`src/rtl/keys_debounce_multi.sv`:
```
// keys_debounce_multi
//   Multi-channel push-button conditioner. Every raw key is optionally
//   inverted (so that pressed = 1 internally) and passed through a 2-FF
//   synchroniser. It is then debounced by counting consecutive sample ticks
//   on which it differs from the accepted level. A per-channel hold FSM turns
//   a sustained press into one long-press pulse followed by auto-repeat pulses.
//
// Ports
//   clk        in   system clock
//   rst        in   synchronous active-high reset
//   keyin      in   [W]  raw asynchronous key inputs
//   keylevel   out  [W]  debounced level, 1 = pressed
//   keypress   out  [W]  1-cycle pulse on accepted 0->1
//   keyrelease out  [W]  1-cycle pulse on accepted 1->0
//   keylong    out  [W]  1-cycle pulse when a hold reaches LONG_TICKS
//   keyrepeat  out  [W]  1-cycle pulse every REPEAT_TICKS while in long hold
//   tick       out       1-cycle sample strobe shared by all channels
//   dbg_state  out  [2W] hold FSM state per channel (2 bits each, channel i
//                        at [2i+1:2i]); observation only
//
// There is no valid/ready handshake here: every output is a level or a
// single-cycle strobe that the consumer must sample on the cycle it is high.

module keys_debounce_multi #(
  parameter int W            = 1,
  parameter int TICK_DIV     = 1000000,
  parameter int STABLE_N     = 3,
  parameter int ACTIVE_LOW   = 0,
  parameter int LONG_TICKS   = 100,
  parameter int REPEAT_TICKS = 20
) (
  input  logic           clk,
  input  logic           rst,
  input  logic [W-1:0]   keyin,
  output logic [W-1:0]   keylevel,
  output logic [W-1:0]   keypress,
  output logic [W-1:0]   keyrelease,
  output logic [W-1:0]   keylong,
  output logic [W-1:0]   keyrepeat,
  output logic           tick,
  output logic [2*W-1:0] dbg_state
);

  localparam int CW   = (TICK_DIV > 1) ? $clog2(TICK_DIV) : 1;
  localparam int SW   = $clog2(STABLE_N + 1);
  localparam int HMAX = (LONG_TICKS > REPEAT_TICKS) ? LONG_TICKS : REPEAT_TICKS;
  localparam int HW   = $clog2(HMAX + 1);

  // Terminal values: each counter is compared against "target - 1" so that
  // "incremented value == target" is a single equality on the current value.
  localparam logic [CW-1:0] TICK_LAST = CW'(TICK_DIV - 1);
  localparam logic [SW-1:0] STAB_LAST = SW'(STABLE_N - 1);
  localparam logic [HW-1:0] LONG_LAST = HW'(LONG_TICKS - 1);
  localparam logic [HW-1:0] REP_LAST  = HW'((REPEAT_TICKS > 0) ? REPEAT_TICKS - 1 : 0);

  typedef enum logic [1:0] {
    IDLE = 2'd0,
    HELD = 2'd1,
    LONG = 2'd2
  } hold_e;

  // ---------------------------------------------------------------------------
  // Shared sample tick
  // ---------------------------------------------------------------------------
  logic [CW-1:0] tcnt;

  always_ff @(posedge clk) begin
    if (rst) begin
      tcnt <= '0;
    end else if (tcnt == TICK_LAST) begin
      tcnt <= '0;
    end else begin
      tcnt <= tcnt + CW'(1);
    end
  end

  assign tick = (tcnt == TICK_LAST);

  // ---------------------------------------------------------------------------
  // Polarity normalisation and 2-FF synchroniser
  // ---------------------------------------------------------------------------
  logic [W-1:0] kin;
  logic [W-1:0] sync1;
  logic [W-1:0] s;

  assign kin = (ACTIVE_LOW != 0) ? ~keyin : keyin;

  always_ff @(posedge clk) begin
    if (rst) begin
      sync1 <= '0;
      s     <= '0;
    end else begin
      sync1 <= kin;
      s     <= sync1;
    end
  end

  // ---------------------------------------------------------------------------
  // Debounce: accept a new level after STABLE_N consecutive differing ticks
  // ---------------------------------------------------------------------------
  logic [SW-1:0] stab [W];
  logic [W-1:0]  lvl_d;

  always_ff @(posedge clk) begin
    if (rst) begin
      for (int i = 0; i < W; i++) begin
        stab[i] <= '0;
      end
      keylevel <= '0;
      lvl_d    <= '0;
    end else begin
      lvl_d <= keylevel;
      if (tick) begin
        for (int i = 0; i < W; i++) begin
          if (s[i] != keylevel[i]) begin
            if (stab[i] == STAB_LAST) begin
              keylevel[i] <= ~keylevel[i];
              stab[i]     <= '0;
            end else begin
              stab[i] <= stab[i] + SW'(1);
            end
          end else begin
            stab[i] <= '0;
          end
        end
      end
    end
  end

  // Both edge pulses come from registers only, so they are glitch-free and
  // line up with the first cycle of the new level.
  assign keypress   = keylevel & ~lvl_d;
  assign keyrelease = ~keylevel & lvl_d;

  // A release is being accepted on this very tick. Used to let a release
  // suppress a long/repeat pulse that would fall on the same tick.
  logic [W-1:0] rel_now;

  always_comb begin
    rel_now = '0;
    for (int i = 0; i < W; i++) begin
      rel_now[i] = tick & keylevel[i] & ~s[i] & (stab[i] == STAB_LAST);
    end
  end

  // ---------------------------------------------------------------------------
  // Hold FSM: IDLE -> HELD (count to LONG_TICKS) -> LONG (repeat period)
  // ---------------------------------------------------------------------------
  hold_e         st_q [W];
  hold_e         st_d [W];
  logic [HW-1:0] hc_q [W];
  logic [HW-1:0] hc_d [W];
  logic [W-1:0]  long_d;
  logic [W-1:0]  rep_d;

  always_ff @(posedge clk) begin
    if (rst) begin
      for (int i = 0; i < W; i++) begin
        st_q[i] <= IDLE;
        hc_q[i] <= '0;
      end
      keylong   <= '0;
      keyrepeat <= '0;
    end else begin
      for (int i = 0; i < W; i++) begin
        st_q[i] <= st_d[i];
        hc_q[i] <= hc_d[i];
      end
      keylong   <= long_d;
      keyrepeat <= rep_d;
    end
  end

  always_comb begin
    long_d = '0;
    rep_d  = '0;
    for (int i = 0; i < W; i++) begin
      st_d[i] = st_q[i];
      hc_d[i] = hc_q[i];
      case (st_q[i])
        IDLE: begin
          if (keypress[i]) begin
            st_d[i] = HELD;
            hc_d[i] = '0;
          end
        end
        HELD: begin
          if (!keylevel[i] || rel_now[i]) begin
            st_d[i] = IDLE;
            hc_d[i] = '0;
          end else if (tick) begin
            if (hc_q[i] == LONG_LAST) begin
              long_d[i] = 1'b1;
              st_d[i]   = LONG;
              hc_d[i]   = '0;
            end else begin
              hc_d[i] = hc_q[i] + HW'(1);
            end
          end
        end
        LONG: begin
          if (!keylevel[i] || rel_now[i]) begin
            st_d[i] = IDLE;
            hc_d[i] = '0;
          end else if ((REPEAT_TICKS > 0) && tick) begin
            if (hc_q[i] == REP_LAST) begin
              rep_d[i] = 1'b1;
              hc_d[i]  = '0;
            end else begin
              hc_d[i] = hc_q[i] + HW'(1);
            end
          end
        end
        default: begin
          st_d[i] = IDLE;
          hc_d[i] = '0;
        end
      endcase
    end
  end

  always_comb begin
    dbg_state = '0;
    for (int i = 0; i < W; i++) begin
      dbg_state[2*i +: 2] = st_q[i];
    end
  end

endmodule
```
`config.mk`:
```
export PLATFORM = ihp-sg13g2
export DESIGN_NAME = keys_debounce_multi
export DESIGN_NICKNAME = d
export VERILOG_FILES = /design/src/rtl/keys_debounce_multi.sv
export SDC_FILE = /design/constraint.sdc
export NUM_CORES = 1
export LEC_CHECK = 0
export BUFFER_PORTS_ARGS = -buffer_cell sg13g2_buf_1
export CAP_MARGIN = 15
export CELL_PAD_IN_SITES_DETAIL_PLACEMENT = 2
export CELL_PAD_IN_SITES_GLOBAL_PLACEMENT = 2
export CORE_ASPECT_RATIO = 1.75
export CORE_MARGIN = 20
export CORE_UTILIZATION = 45
export CTS_BUF_LIST = sg13g2_buf_8
export CTS_CLUSTER_SIZE = 7
export DETAILED_ROUTE_END_ITERATION = 7
export GPL_ROUTABILITY_DRIVEN = 0
export PLACE_DENSITY_LB_ADDON = 0.1
export SLEW_MARGIN = 30
export SYNTH_ARGS = -nofsm -noshare
export SYNTH_HDL_FRONTEND = slang
export SYNTH_SLANG_ARGS = --single-unit
export TNS_END_PERCENT = 20
```
`constraint.sdc`:
```
create_clock -name clk -period 1.97 [get_ports clk]
set_input_delay 0 -clock clk [delete_from_list [all_inputs] [get_ports clk]]
set_output_delay 0 -clock clk [all_outputs]
set_load 0.1 [all_outputs]
```
; ---- After elaboration in Yosys (flattened, before gate mapping)
; Memories as Yosys holds them, arrays and structs flattened.
; Cells that the tools add are included.
[totals]
register_bits = 26
latch_bits = 0
ramBits = 11
romBits = 0
input_bits = 3
out_inout_bits = 8
word_cells = 86
mem_count = 3
[memory_table]
columns = name, depth, width, rd, rd_ports_with_merged_regs, write_ports, line
row1 = hc_q, 1, 7, 1, 0, 1, 151  ; logic [HW-1:0] hc_q [W];
row2 = st_q, 1, 2, 1, 0, 1, 149  ; hold_e st_q [W];
row3 = stab, 1, 2, 1, 0, 1, 101  ; logic [SW-1:0] stab [W];
[classes]
addsub = 3
n_mul = 0
div = 0
magnitude_cmp = 0
eq_ne = 7
shift = 0
n_mux = 43
n_bitwise = 11
reduce_logical = 12
[ops]
columns = cell, n
row1 = 7-bit 2-to-1 mux, 8
row2 = 1-bit 2-to-1 mux, 24
row3 = 7-bit case mux with 3 select lines, 1
row4 = 20-bit by 1-bit adder with 20-bit output (second input constant), 1
row5 = 20-bit == test (second input constant), 1
row6 = 2-bit 2-to-1 mux, 9
row7 = 2-bit OR reduction, 5
row8 = 4-bit OR reduction, 2
row9 = 7-bit by 1-bit adder with 7-bit output (second input constant), 1
row10 = 7-bit by 5-bit == test with 1-bit output (second input constant), 1
row11 = 7-bit == test (second input constant), 1
row12 = 7-bit OR reduction, 1
row13 = 1-bit inverter, 6
row14 = 2-bit case mux with 3 select lines, 1
row15 = 1-bit AND, 5
row16 = 2-bit == test (second input constant), 2
row17 = 3-bit AND reduction, 1
row18 = 2-bit by 1-bit adder with 2-bit output (second input constant), 1
row19 = 2-bit by 1-bit == test with 1-bit output (second input constant), 1
row20 = 2-bit zero test, 1
row21 = 1-bit zero test, 1
row22 = 1-bit logical OR, 1
row23 = 1-bit != test, 1

; ---- Logic depth before layout (Yosys ltp)
; Gate-level depths: netlist (run 1).
[depth]
word_depth = 10
mapped_depth = 7
ltp_nobuf = 7

; ---- Least setup slack after synthesis (run 1)
; OpenSTA, ideal clock, no wires.
[synth_path]
path_kind = register to register
from = register tcnt[1]
to = memory hc_q[0][4] in the netlist's numbering
arrival_ns = 1.473
t_required_ns = 1.844
path_slack_ns = 0.371
stages_incl_launch_ff = 8
path_buffers = 0
synth_period_minus_slack_ns = 1.599
cell_sequence = dfrbpq_1 and4_1 and2_2 nand4_1 inv_1 o21ai_1 o21ai_1 a21oi_1
[synth_between]
elab_chain_len = 8
[synth_rtl]
columns = item, line
row1 = start: declaration, 65  ; logic [CW-1:0] tcnt;
row2 = start signal: assignment, 73  ; tcnt <= tcnt + CW'(1);
row3 = 20-bit == test (*), 77  ; assign tick = (tcnt == TICK_LAST);
row4 = net tick, 40  ; output logic tick,
row5 = 1-bit AND (3 in a row), 142  ; rel_now[i] = tick & keylevel[i] & ~s[i] & (stab[i] == STAB_LAST);
row6 = 1-bit logical OR, "188, 202"
row7 = "7-bit 2-to-1 mux, on equally long branches", "202, 188"
row8 = 7-bit case mux with 3 select lines (*), 180  ; case (st_q[i])
row9 = 7-bit 2-to-1 mux (no line) (*), -
row10 = end: declaration, 151
; Mark *: on every way through the listed nets, which the timed path passes. The rest lies on a longest branch.

; ---- Worst setup path in the final report (run 1)
[layout_path]
from = register tcnt[2]
to = output port tick
[layout_between]
elab_chain_len = 1
[layout_rtl]
columns = item, line
row1 = 20-bit == test, 77
row2 = end: declaration, 40
; Every way passes these cells.

==> flow_summary.html, run 1 <==
<table>
<tr><th>Metric</th><th>Value</th></tr>
<tr><th colspan="2">Synthesis</th></tr>
<tr><td>Area fraction in compound gates after synthesis</td><td>slightly below 9%</td></tr>
<tr><td>Synthesized cell area</td><td>approximately 0.0035 mm^2</td></tr>
<tr><td>Synth unique cells</td><td>29</td></tr>
<tr><td>Area fraction of the dominant cell type after synthesis</td><td>52.3%</td></tr>
<tr><td>Most instantiated flip-flop cell in the synthesis netlist</td><td>dfrbpq_1</td></tr>
<tr><td>Mean Syn Cell Area</td><td>16.4 um^2</td></tr>
<tr><td>Number of flip-flops and latches in the synthesized netlist</td><td>37</td></tr>
<tr><td>Syn. warnings</td><td>1</td></tr>
<tr><td>Gate count of the mapped netlist</td><td>212</td></tr>
<tr><td>Parity-gate share of the synthesized area counting xor and xnor cells</td><td>~9%</td></tr>
<tr><td>Sequential element share of the synthesized area</td><td>between 50% and 60%</td></tr>
<tr><td>Cell type with the largest total area after synthesis</td><td>dfrbpq_1</td></tr>
<tr><td>Ranking of synthesized cells by area</td><td>dfrbpq_1 52%, nor2_1 6.3%, xnor2_1 4.6%</td></tr>
<tr><td>Multiplexer area fraction after synthesis</td><td>0%</td></tr>
<tr><td>Largest family of logic cells by synthesized area</td><td>simple AND/OR/NAND/NOR gates</td></tr>
<tr><td>Simple-Gate Fraction of Synth Area</td><td>approximately a quarter</td></tr>
<tr><th colspan="2">Die</th></tr>
<tr><td>Placement row count</td><td>30</td></tr>
<tr><td>Die ar.</td><td>0.0166 mm^2</td></tr>
<tr><td>Initial cell density of the core</td><td>between 40% and 50%</td></tr>
<tr><td>Die Y</td><td>between 150 and 200 um</td></tr>
<tr><td>DIE WIDTH</td><td>about 110 um</td></tr>
<tr><td>Number of I/O pins</td><td>11</td></tr>
<tr><td>Core region area</td><td>~0.0075 mm^2</td></tr>
<tr><td>Tap cell count</td><td>0</td></tr>
<tr><th colspan="2">STA</th></tr>
<tr><td>Final critical path time including I/O delays and setup</td><td>roughly 1.7 ns</td></tr>
<tr><td>Crit share post-route</td><td>between 80 and 90%</td></tr>
<tr><td>Setup repair after global routing missed its margin</td><td>false</td></tr>
<tr><td>Pins over their slew limit</td><td>0</td></tr>
<tr><td>Number of setup violations in the final report</td><td>0</td></tr>
<tr><td>Number of max-fanout violations in the final report</td><td>0</td></tr>
<tr><td>Clock tree skew after final layout</td><td>~0.0036 ns</td></tr>
<tr><td>Worst-case headroom to the max-slew limit</td><td>between 80 and 90%</td></tr>
<tr><td>Worst-Margin Slew</td><td>about 0.42 ns</td></tr>
<tr><td>Setup TNS</td><td>0 ns</td></tr>
<tr><td>Maximum achievable frequency</td><td>585 MHz</td></tr>
<tr><td>Total count of hold-check failures in the final report</td><td>0</td></tr>
<tr><th colspan="2">Power and ir drop</th></tr>
<tr><td>Share of power burned in combinational logic</td><td>about 1.7%</td></tr>
<tr><td>Psw</td><td>224 uW</td></tr>
<tr><td>Max IR drop VDD</td><td>~2.6 mV</td></tr>
<tr><td>Power Density</td><td>392 mW/mm^2</td></tr>
<tr><td>Pwr Total</td><td>about 1.6 mW</td></tr>
<tr><td>Switching share of power</td><td>about 14%</td></tr>
<tr><td>Clock network power share</td><td>between 30% and 40%</td></tr>
<tr><td>Flop pwr share</td><td>64.5%</td></tr>
<tr><td>Leakage Power</td><td>~220 nW</td></tr>
<tr><td>Cell internal power dissipation</td><td>between 1 and 1.5 mW</td></tr>
<tr><th colspan="2">CTS</th></tr>
<tr><td>Clock Latency Late Sink</td><td>around 0.17 ns</td></tr>
<tr><td>Clock sink count</td><td>37</td></tr>
<tr><td>Clock tree from TritonCTS</td><td>done</td></tr>
<tr><td>Level count of the clock H-tree</td><td>3</td></tr>
<tr><td>Number of buffers inserted to repair setup after CTS</td><td>0</td></tr>
<tr><td>CTS buffer count</td><td>9</td></tr>
<tr><td>Clock Pin Slew Worst Setup and Hold Paths</td><td>0.03 ns</td></tr>
<tr><td>CTS root buffer</td><td>buf_8</td></tr>
<tr><td>Clk buf depth</td><td>2</td></tr>
<tr><th colspan="2">Worst setup path</th></tr>
<tr><td>Data required time at the worst endpoint</td><td>roughly 2.0 ns</td></tr>
<tr><td>Largest fanout of any net on the critical path</td><td>8</td></tr>
<tr><td>Critical Path AT</td><td>between 1.5 and 2 ns</td></tr>
<tr><td>Critical Path Max Stage Delay</td><td>0.40 ns</td></tr>
<tr><td>Worst R2R Setup Slack</td><td>a little under 0.3 ns</td></tr>
<tr><td>Worst setup EP type</td><td>output pin</td></tr>
<tr><td>Cell count of the worst reg-to-reg path</td><td>7</td></tr>
<tr><td>Category of the worst setup path launch point</td><td>register</td></tr>
<tr><td>Critical setup path kind</td><td>register to output pin</td></tr>
<tr><td>Ordered cell list for the critical path</td><td>and4_1 &gt; and2_2 &gt; nand4_1 &gt; inv_1 &gt; buf_1</td></tr>
<tr><td>Cell type of the slowest stage on the worst timing path</td><td>buf_1</td></tr>
<tr><th colspan="2">Global routing</th></tr>
<tr><td>Initial antenna violation count</td><td>0</td></tr>
<tr><td>Residual overflow from global routing</td><td>0</td></tr>
<tr><td>Vias in the first global route</td><td>1639</td></tr>
<tr><td>Pin count of the biggest net entering global routing</td><td>9</td></tr>
<tr><td>Total GRT Usage</td><td>6.45%</td></tr>
<tr><td>Wire length of the first global-routing pass</td><td>11100 um</td></tr>
<tr><th colspan="2">Place</th></tr>
<tr><td>Estimated wirelength of the detail-placed design</td><td>between 5000 and 6000 um</td></tr>
<tr><td>Placement Cell Area</td><td>roughly 0.0038 mm^2</td></tr>
<tr><td>Quantity of I/O buffers inserted on ports</td><td>10</td></tr>
<tr><th colspan="2">Cells and area</th></tr>
<tr><td>Final std cell area, no fill</td><td>between 0.004 and 0.005 mm^2</td></tr>
<tr><td>Fraction of final layout cells with drive strength greater than 1</td><td>under 10%</td></tr>
<tr><td>Layout Area Growth over Synthesis</td><td>17.5%</td></tr>
<tr><td>Number of nets in the final layout</td><td>around 280</td></tr>
<tr><td>Antenna cell count</td><td>0</td></tr>
<tr><td>Layout fillers</td><td>about 490</td></tr>
<tr><th colspan="2">Routing</th></tr>
<tr><td>Antenna-violating nets left</td><td>0</td></tr>
<tr><td>Routed length on Metal2</td><td>roughly 4500 um</td></tr>
<tr><td>Detailed-routed wire length on Metal4</td><td>about 220 um</td></tr>
<tr><td>Total via count after detailed routing</td><td>1570</td></tr>
<tr><td>Routed wire length on Metal3</td><td>approximately 2100 um</td></tr>
<tr><td>Detailed-routing iteration count for the pre-antenna-repair pass</td><td>4</td></tr>
<tr><td>Average vias per placed instance</td><td>5.71</td></tr>
<tr><td>Remaining routing DRC violations</td><td>0</td></tr>
<tr><td>Final wirelength</td><td>about 6900 um</td></tr>
<tr><td>Initial drt markers</td><td>66</td></tr>
<tr><td>Average detailed-routed wire length per instance</td><td>25.0 um</td></tr>
<tr><th colspan="2">Job</th></tr>
<tr><td>Max capacitance violation total</td><td>0</td></tr>
<tr><th colspan="2">Run status</th></tr>
<tr><td>Result of the run</td><td>finished clean</td></tr>
<tr><th colspan="2">Min path</th></tr>
<tr><td>WHS Path Cells</td><td>1</td></tr>
<tr><td>HP Class</td><td>register to register</td></tr>
</table>
==> layout make-up <==
| cell class | instances | area (um^2) | area share, % |
|---|---|---|---|
| clock buffer | 9 | 212 | 5.21 |
| tie | 37 | 269 | 6.59 |
| inverter | 18 | 98.0 | 2.40 |
| sequential | 37 | 1810 | 44.5 |
| timing repair buffer | 20 | 163 | 4.01 |
| clock inverter | 3 | 16.3 | 0.401 |
| multi-input combinational | 151 | 1510 | 36.9 |
==> final timing paths <==
path	startpoint	end
worst max-delay path	tcnt[2]$_SDFF_PP0_	tick
worst min-delay path	sync1$_SDFF_PP0_	s$_SDFF_PP0_
worst max register to register	tcnt[2]$_SDFF_PP0_	hc_q[0][4]$_SDFFE_PP0P_
worst min register to register	sync1$_SDFF_PP0_	s$_SDFF_PP0_
==> cells in the mapped netlist (7+ instances only) <==
library cell,count
dfrbpq_1,37
nor2_1,30
inv_1,18
nand2_1,16
a21oi_1,13
nand4_1,11
xnor2_1,11
xor2_1,10
o21ai_1,8
and2_1,7
nand3_1,7
==> logic make-up after synthesis <==
| family | Yosys count |
|---|---|
| simple gates | 100 |
| flops | 37 |
| compound gates | 30 |
| buf+inv | 23 |
| xor+xnor | 21 |
| other cells | 1 |
==> registers in the layout (all words and copies together), names as in the netlist <==
signal and cells:
st_q 2, keylong 1, s 1, tcnt 20, hc_q 7, lvl_d 1, sync1 1, stab 2
keyrepeat 1, keylevel 1
==> per-stage QoR <==
step                      worst slack [ns]  instances  utilization [%]  hold WS, ns
final                                0.260        275             54.7        0.261
after global routing                 0.110        275             54.7        0.273
after CTS                            0.253        275             54.7        0.261
after detailed placement             0.332        261             51.2        0.151
after global placement               0.362        261             51.2        0.149
after floorplan                      0.371        248                -       0.0901
==> timing repair <==
| action | CTS | global route |
|---|---|---|
| endpoints found under the hold margin | 2 | 0 |
| endpoints found under the setup margin | 0 | 0 |
| gates resized for setup | 0 | 0 |
| hold buffers | 2 | 0 |
==> worst max-delay path: cells and delay by family, from the launching register on <==
| kind | cells | cell delay (ns) |
|---|---|---|
| flip-flops | 1 | 0.21 |
| AND/OR/NAND/NOR | 3 | 0.66 |
| buffers and inverters | 2 | 0.67 |
==> cell usage in the layout (no fill, tap or decap), drive strengths merged, types with 6 or more instances in the layout <==
cell and n:
tiehi 37, nor2 30, xnor2 11, and2 8, inv 21, o21ai 8, nand3 7, nand4 11
nand2 16, nor3 6, buf 27, a21oi 13, xor2 10, dfrbpq 37
==> per-layer routing <==
metal / GRT usage, % / vias up / share of wire (%)
Metal5: 0 / - / 0
Metal4: 0.502 / 0 / 3.2
Metal3: 7.24 / 29 / 31
Metal2: 19.7 / 697 / 66
Metal1: - / 844 / -
==> power groups by stage <==
stage / registers [mW] / logic (mW) / clock network [mW]
global route: 1.03 / 0.0317 / 0.592
detailed placement: 1.04 / 0.0233 / 0
floorplan: 1.04 / 0.0180 / 0
global placement: 1.04 / 0.0231 / 0
finish: 1.03 / 0.0274 / 0.540
CTS: 1.03 / 0.0259 / 0.555
Note: power is estimated with default switching activity, not from simulation.
==> run 2: changes to the inputs <==
- CORE_UTILIZATION: 45 -> 30
==> run 2 against run 1 <==
  * Clock power is 2% higher
  * Flip-flop and latch count stayed put
  * Clock skew is 0.00087 ns lower
  * Combinational power is 7% lower
  * Non-clock buffer count down 1
  * Wire length fell by 6.5%
  * Largest cell class unchanged
  * Critical endpoint unchanged
  * Cell count is 0.36% lower
  * Final area shrank 0.36%
  * Maximum frequency up 2.8%
  * Via count decreased by 5.4%
  * Die area is 33% higher
  * Total power rose by 0.43%
==> flow_summary.html, run 2 (synthesis gave the netlist of run 1 again) <==
<table>
<tr><th>Metric</th><th>Value</th></tr>
<tr><th colspan="2">Run status</th></tr>
<tr><td>Result of the run</td><td>finished clean</td></tr>
<tr><th colspan="2">Power and ir drop</th></tr>
<tr><td>Cell internal power dissipation</td><td>around 1.4 mW</td></tr>
<tr><td>Max IR drop VDD</td><td>4.47 mV</td></tr>
<tr><td>Psw</td><td>roughly 230 uW</td></tr>
<tr><td>Power Density</td><td>between 300 and 400 mW/mm^2</td></tr>
<tr><td>Clock network power share</td><td>roughly 34%</td></tr>
<tr><td>Switching share of power</td><td>between 10% and 20%</td></tr>
<tr><td>Leakage Power</td><td>435 nW</td></tr>
<tr><td>Flop pwr share</td><td>between 60 and 70%</td></tr>
<tr><td>Share of power burned in combinational logic</td><td>around 1.6%</td></tr>
<tr><td>Pwr Total</td><td>1.60 mW</td></tr>
<tr><th colspan="2">STA</th></tr>
<tr><td>Worst-case headroom to the max-slew limit</td><td>slightly above 80%</td></tr>
<tr><td>Number of max-fanout violations in the final report</td><td>0</td></tr>
<tr><td>Pins over their slew limit</td><td>0</td></tr>
<tr><td>Crit share post-route</td><td>about 84%</td></tr>
<tr><td>Final critical path time including I/O delays and setup</td><td>1.66 ns</td></tr>
<tr><td>Clock tree skew after final layout</td><td>0.00277 ns</td></tr>
<tr><td>Setup repair after global routing missed its margin</td><td>false</td></tr>
<tr><td>Total count of hold-check failures in the final report</td><td>0</td></tr>
<tr><td>Worst hold slack across all endpoints</td><td>slightly below 0.07 ns</td></tr>
<tr><td>Maximum achievable frequency</td><td>between 600 and 700 MHz</td></tr>
<tr><td>Smallest setup slack after layout</td><td>between 0.3 and 0.4 ns</td></tr>
<tr><td>Setup TNS</td><td>0 ns</td></tr>
<tr><td>Worst-Margin Slew</td><td>around 0.43 ns</td></tr>
<tr><td>Number of setup violations in the final report</td><td>0</td></tr>
<tr><th colspan="2">Cells and area</th></tr>
<tr><td>Biggest register</td><td>tcnt</td></tr>
<tr><td>Post-layout util</td><td>36.8%</td></tr>
<tr><td>Number of flip-flops in the largest register</td><td>20</td></tr>
<tr><td>Number of nets in the final layout</td><td>approximately 280</td></tr>
<tr><td>Final std cell area, no fill</td><td>0.00406 mm^2</td></tr>
<tr><td>Antenna cell count</td><td>0</td></tr>
<tr><td>Most frequent cells in the layout</td><td>37 x dfrbpq_1, 37 x tiehi, 30 x nor2_1, 21 x inv_1, 17 x buf_1</td></tr>
<tr><td>Final cell count without fillers</td><td>roughly 270</td></tr>
<tr><td>Layout Area Growth over Synthesis</td><td>17.1%</td></tr>
<tr><td>Fraction of final layout cells with drive strength greater than 1</td><td>between 4 and 5%</td></tr>
<tr><td>Top flop regs</td><td>tcnt (20), hc_q (7)</td></tr>
<tr><th colspan="2">Worst setup path</th></tr>
<tr><td>Largest fanout of any net on the critical path</td><td>8</td></tr>
<tr><td>Critical Path AT</td><td>~1.7 ns</td></tr>
<tr><td>Data required time at the worst endpoint</td><td>between 1.5 and 2 ns</td></tr>
<tr><td>Category of the worst setup path launch point</td><td>register</td></tr>
<tr><td>Critical Path Max Stage Delay</td><td>about 0.4 ns</td></tr>
<tr><td>Critical path launch point</td><td>tcnt[1]$_SDFF_PP0_</td></tr>
<tr><td>Ordered cell list for the critical path</td><td>and4_1 &gt; and2_2 &gt; nand4_1 &gt; inv_1 &gt; buf_1</td></tr>
<tr><td>Worst setup EP type</td><td>output pin</td></tr>
<tr><td>Critical setup path kind</td><td>register to output pin</td></tr>
<tr><td>Launch instance of the worst register-to-register path</td><td>tcnt[1]$_SDFF_PP0_</td></tr>
<tr><td>Cell type of the slowest stage on the worst timing path</td><td>buf_1</td></tr>
<tr><th colspan="2">Place</th></tr>
<tr><td>Placement Cell Area</td><td>0.00382 mm^2</td></tr>
<tr><td>Estimated wirelength of the detail-placed design</td><td>a little over 5000 um</td></tr>
<tr><td>Pre-CTS worst setup slack</td><td>about 0.34 ns</td></tr>
<tr><td>Quantity of I/O buffers inserted on ports</td><td>10</td></tr>
<tr><td>Number of instances in the placed design</td><td>approximately 260</td></tr>
<tr><th colspan="2">Min path</th></tr>
<tr><td>Hold path startpoint</td><td>rst</td></tr>
<tr><td>HP Class</td><td>primary input to register</td></tr>
<tr><th colspan="2">Routing</th></tr>
<tr><td>Average vias per placed instance</td><td>around 5.4</td></tr>
<tr><td>Remaining routing DRC violations</td><td>0</td></tr>
<tr><td>Average detailed-routed wire length per instance</td><td>about 23 um</td></tr>
<tr><td>Initial drt markers</td><td>60</td></tr>
<tr><td>Antenna-violating nets left</td><td>0</td></tr>
<tr><td>Total via count after detailed routing</td><td>between 1000 and 1500</td></tr>
<tr><td>Final wirelength</td><td>6420 um</td></tr>
<tr><td>Detailed-routing iteration count for the pre-antenna-repair pass</td><td>4</td></tr>
<tr><th colspan="2">Job</th></tr>
<tr><td>Max capacitance violation total</td><td>0</td></tr>
<tr><th colspan="2">Die</th></tr>
<tr><td>Tap cell count</td><td>0</td></tr>
<tr><td>Initial cell density of the core</td><td>approximately a third</td></tr>
<tr><td>Core region area</td><td>around 0.011 mm^2</td></tr>
<tr><td>Number of I/O pins</td><td>11</td></tr>
<tr><td>Placement row count</td><td>36</td></tr>
<tr><td>Die Y</td><td>around 180 um</td></tr>
<tr><td>DIE WIDTH</td><td>~120 um</td></tr>
<tr><td>Die ar.</td><td>0.0221 mm^2</td></tr>
<tr><th colspan="2">Global routing</th></tr>
<tr><td>Total GRT Usage</td><td>4.42%</td></tr>
<tr><td>Initial antenna violation count</td><td>0</td></tr>
<tr><td>Wire length of the first global-routing pass</td><td>between 10000 and 15000 um</td></tr>
<tr><td>Pin count of the biggest net entering global routing</td><td>9</td></tr>
<tr><td>Residual overflow from global routing</td><td>0</td></tr>
<tr><td>Vias in the first global route</td><td>1607</td></tr>
<tr><th colspan="2">CTS</th></tr>
<tr><td>Clock Latency Late Sink</td><td>around 0.17 ns</td></tr>
<tr><td>Clk buf depth</td><td>2</td></tr>
<tr><td>Clock tree from TritonCTS</td><td>done</td></tr>
<tr><td>Clock Pin Slew Worst Setup and Hold Paths</td><td>about 0.030 ns</td></tr>
<tr><td>Clock sink count</td><td>37</td></tr>
<tr><td>CTS root buffer</td><td>buf_8</td></tr>
<tr><td>CTS buffer count</td><td>9</td></tr>
<tr><td>Level count of the clock H-tree</td><td>3</td></tr>
<tr><td>Cts repair resizes</td><td>0</td></tr>
</table>
-- run 2: changes by cell type in the layout (fill, tap and decap cells not counted), sizes merged --
cell / before / now
dlygate4sd3: 2 / 1
-- run 2: layout make-up --
cell class	count	area (um^2)
fillers	787	6980
multi-input cells	151	1510
clock buffers	9	212
flip-flops and latches	37	1810
tie cells	37	269
clock inverters	3	16.3
repair buffers	19	149
inverters	18	98.0
-- run 2: critical path: cells and delay by family, from the launching register on --
| family | cells | cell delay [ns] |
|---|---|---|
| simple gates | 3 | 0.63 |
| flops | 1 | 0.21 |
| buf+inv | 2 | 0.65 |
-- run 2: metal layers --
layer,wire [um],GRT usage [%]
Metal2,4270,13.2
Metal3,2040,5.26
Metal4,109,0
Metal5,0,0
-- run 2: path summary, 6_finish.rpt --
path	slack, ns	end	cells after the start
worst max-delay path	0.31	tick	5
worst max register to register	0.36	hc_q[0][6]$_SDFFE_PP0P_	6
worst min register to register	0.26	s$_SDFF_PP0_	1
worst min-delay path	0.07	hc_q[0][6]$_SDFFE_PP0P_	2
-- run 2: power by group through the flow --
stage          sequential (mW)  clock (mW)  combinational (mW)
3_3_place_gp              1.04           0              0.0243
2_1_floorplan             1.04           0              0.0180
5_1_grt                   1.03       0.599              0.0302
3_5_place_dp              1.04           0              0.0241
4_1_cts                   1.03       0.568              0.0254
6_report                  1.03       0.549              0.0255
-- run 2: timing repair --
item / 4_1_cts / 5_1_grt
endpoints found under the hold margin: 1 / 0
hold buffers: 1 / 0
setup buffers: 0 / 0
==> run 3: changes to the inputs <==
- clock period: 1.97 -> 1.7 ns (I/O delays scaled with it)
==> run 3 against run 2 <==
  * Global-route usage up 0.33 points
  * Clock skew about the same
  * Setup slack lost 0.13 ns
  * Flip-flop and latch count did not move
  * First-iteration DRC count up 3.3%
  * Total power rose by 16%
  * Via count increased by 6.2%
  * Clock-buffer cell count did not move
  * Hold slack improved by 0.0097 ns
  * Clock power increased by 17%
  * Highest routed layer unchanged
==> flow_summary.html, run 3 (synthesis gave the netlist of run 1 again) <==
<table>
<tr><th>Metric</th><th>Value</th></tr>
<tr><th colspan="2">Run status</th></tr>
<tr><td>Result of the run</td><td>finished clean</td></tr>
<tr><th colspan="2">Die</th></tr>
<tr><td>Die ar.</td><td>0.0221 mm^2</td></tr>
<tr><td>Placement row count</td><td>36</td></tr>
<tr><td>DIE WIDTH</td><td>approximately 120 um</td></tr>
<tr><td>Initial cell density of the core</td><td>approximately a third</td></tr>
<tr><td>Core region area</td><td>0.0110 mm^2</td></tr>
<tr><td>Die Y</td><td>around 180 um</td></tr>
<tr><td>Number of I/O pins</td><td>11</td></tr>
<tr><td>Tap cell count</td><td>0</td></tr>
<tr><th colspan="2">Worst setup path</th></tr>
<tr><td>Data required time at the worst endpoint</td><td>between 1.5 and 2 ns</td></tr>
<tr><td>Number of buffers and inverters on the critical path</td><td>2</td></tr>
<tr><td>Library cell appearing most often on the critical path</td><td>a221oi_1</td></tr>
<tr><td>Ordered cell list for the critical path</td><td>and4_1 &gt; and2_2 &gt; nand4_1 &gt; buf_1 &gt; a221oi_1 &gt; buf_2 &gt; nand3b_1 &gt; a221oi_1</td></tr>
<tr><td>Category of the worst setup path launch point</td><td>register</td></tr>
<tr><td>Critical Path AT</td><td>1.55 ns</td></tr>
<tr><td>Kind of cell with the highest combined delay on the critical path</td><td>simple AND/OR/NAND/NOR gates</td></tr>
<tr><td>Critical Path Max Stage Delay</td><td>0.21 ns</td></tr>
<tr><td>Critical setup path kind</td><td>register to register</td></tr>
<tr><td>Cell type of the slowest stage on the worst timing path</td><td>dfrbpq_1</td></tr>
<tr><td>Worst setup EP type</td><td>register</td></tr>
<tr><td>Largest fanout of any net on the critical path</td><td>6</td></tr>
<tr><th colspan="2">STA</th></tr>
<tr><td>Worst-case headroom to the max-slew limit</td><td>between 80% and 90%</td></tr>
<tr><td>Number of setup violations in the final report</td><td>0</td></tr>
<tr><td>Total count of hold-check failures in the final report</td><td>0</td></tr>
<tr><td>Maximum achievable frequency</td><td>roughly 660 MHz</td></tr>
<tr><td>Worst-Margin Slew</td><td>0.428 ns</td></tr>
<tr><td>Final critical path time including I/O delays and setup</td><td>1.52 ns</td></tr>
<tr><td>Pins over their slew limit</td><td>0</td></tr>
<tr><td>Number of max-fanout violations in the final report</td><td>0</td></tr>
<tr><td>Crit share post-route</td><td>between 80% and 90%</td></tr>
<tr><td>Setup repair after global routing missed its margin</td><td>false</td></tr>
<tr><td>Clock tree skew after final layout</td><td>0.00276 ns</td></tr>
<tr><td>Setup TNS</td><td>0 ns</td></tr>
<tr><th colspan="2">Power and ir drop</th></tr>
<tr><td>Leakage Power</td><td>between 400 and 500 nW</td></tr>
<tr><td>Power Density</td><td>454 mW/mm^2</td></tr>
<tr><td>Max IR drop VDD</td><td>around 4.8 mV</td></tr>
<tr><th colspan="2">Routing</th></tr>
<tr><td>Detailed-routing iteration count for the pre-antenna-repair pass</td><td>4</td></tr>
<tr><td>Average detailed-routed wire length per instance</td><td>about 25 um</td></tr>
<tr><td>Total via count after detailed routing</td><td>roughly 1600</td></tr>
<tr><td>Antenna-violating nets left</td><td>0</td></tr>
<tr><td>Remaining routing DRC violations</td><td>0</td></tr>
<tr><td>Initial drt markers</td><td>62</td></tr>
<tr><td>Average vias per placed instance</td><td>5.67</td></tr>
<tr><td>Final wirelength</td><td>6840 um</td></tr>
<tr><th colspan="2">Global routing</th></tr>
<tr><td>Initial antenna violation count</td><td>0</td></tr>
<tr><td>Wire length of the first global-routing pass</td><td>between 10000 and 15000 um</td></tr>
<tr><td>Residual overflow from global routing</td><td>0</td></tr>
<tr><td>Total GRT Usage</td><td>around 4.8%</td></tr>
<tr><td>Vias in the first global route</td><td>1680</td></tr>
<tr><td>Pin count of the biggest net entering global routing</td><td>9</td></tr>
<tr><th colspan="2">Place</th></tr>
<tr><td>Number of instances in the placed design</td><td>264</td></tr>
<tr><td>Estimated wirelength of the detail-placed design</td><td>~5300 um</td></tr>
<tr><td>Placement Cell Area</td><td>approximately 0.0039 mm^2</td></tr>
<tr><td>Quantity of I/O buffers inserted on ports</td><td>10</td></tr>
<tr><th colspan="2">CTS</th></tr>
<tr><td>Clock Latency Late Sink</td><td>~0.17 ns</td></tr>
<tr><td>Clk buf depth</td><td>2</td></tr>
<tr><td>Cts repair resizes</td><td>0</td></tr>
<tr><td>Clock sink count</td><td>37</td></tr>
<tr><td>Level count of the clock H-tree</td><td>3</td></tr>
<tr><td>CTS buffer count</td><td>9</td></tr>
<tr><td>Clock Pin Slew Worst Setup and Hold Paths</td><td>approximately 0.030 ns</td></tr>
<tr><td>CTS root buffer</td><td>buf_8</td></tr>
<tr><td>Clock tree from TritonCTS</td><td>done</td></tr>
<tr><th colspan="2">Cells and area</th></tr>
<tr><td>Fraction of final layout cells with drive strength greater than 1</td><td>under 10%</td></tr>
<tr><td>Top flop regs</td><td>tcnt (20), hc_q (7)</td></tr>
<tr><td>Biggest register</td><td>tcnt</td></tr>
<tr><td>Final cell count without fillers</td><td>between 200 and 300</td></tr>
<tr><td>Antenna cell count</td><td>0</td></tr>
<tr><td>Most frequent cells in the layout</td><td>37 x dfrbpq_1, 37 x tiehi, 30 x nor2_1, 21 x inv_1, 19 x buf_1</td></tr>
<tr><td>Final std cell area, no fill</td><td>just over 0.004 mm^2</td></tr>
<tr><td>Number of flip-flops in the largest register</td><td>20</td></tr>
<tr><td>Layout Area Growth over Synthesis</td><td>18.5%</td></tr>
<tr><td>Number of nets in the final layout</td><td>280</td></tr>
<tr><th colspan="2">Min path</th></tr>
<tr><td>HP Class</td><td>primary input to register</td></tr>
<tr><th colspan="2">Job</th></tr>
<tr><td>Max capacitance violation total</td><td>0</td></tr>
</table>
## run 3: changes by cell type in the layout (fill, tap and decap cells not counted)
| cell | before | now |
|---|---|---|
| buf_2 | 1 | 2 |
| buf_1 | 17 | 19 |
| buf_8 | 9 | 10 |
## run 3: worst paths after layout
kind / start / endpoint / slack, ns / depth (start not counted)
max reg2reg: tcnt[1]$_SDFF_PP0_ / hc_q[0][6]$_SDFFE_PP0P_ / 0.18 / 8
max: tcnt[1]$_SDFF_PP0_ / hc_q[0][6]$_SDFFE_PP0P_ / 0.18 / 8
min reg2reg: sync1$_SDFF_PP0_ / s$_SDFF_PP0_ / 0.26 / 1
min: rst / hc_q[0][0]$_SDFFE_PP0P_ / 0.08 / 2
## run 3: area by class of cell
cell class                 count  area [um^2]
sequential                    37         1810
fill                         788         6930
timing repair buffer          23          196
tie                           37          269
clock inverter                 3         16.3
multi-input combinational    151         1510
inverter                      18         98.0
clock buffer                   9          212
## run 3: timing repair
action                                  CTS  global route
setup buffers                             0             1
hold buffers                              1             0
endpoints found under the setup margin    0             1
endpoints found under the hold margin     1             0
## run 3: power breakdown
group          internal [mW]  switching [mW]
Sequential              1.19         0.00424
Combinational        0.00971          0.0220
Clock                  0.393           0.248
## run 3: routing by layer
| layer | vias up | global-route usage (%) | part of all wire, % | routed length [um] |
|---|---|---|---|---|
| Metal5 | - | 0 | 0 | 0 |
| Metal4 | 0 | 0.104 | 5.6 | 381 |
| Metal2 | 696 | 14.5 | 63 | 4310 |
| Metal3 | 29 | 5.33 | 31 | 2140 |
| Metal1 | 852 | - | - | - |
## run 3: metrics by stage
step           setup slack (ns)  total power [mW]  utilization (%)  hold WS, ns
2_1_floorplan             0.101              1.22                -       0.0901
3_3_place_gp              0.148              1.23             34.9        0.147
3_5_place_dp              0.146              1.23             34.9        0.154
4_1_cts                   0.128              1.89             37.1       0.0843
5_1_grt                  0.0353              1.94             37.2       0.0983
6_report                  0.178              1.87             37.2       0.0789
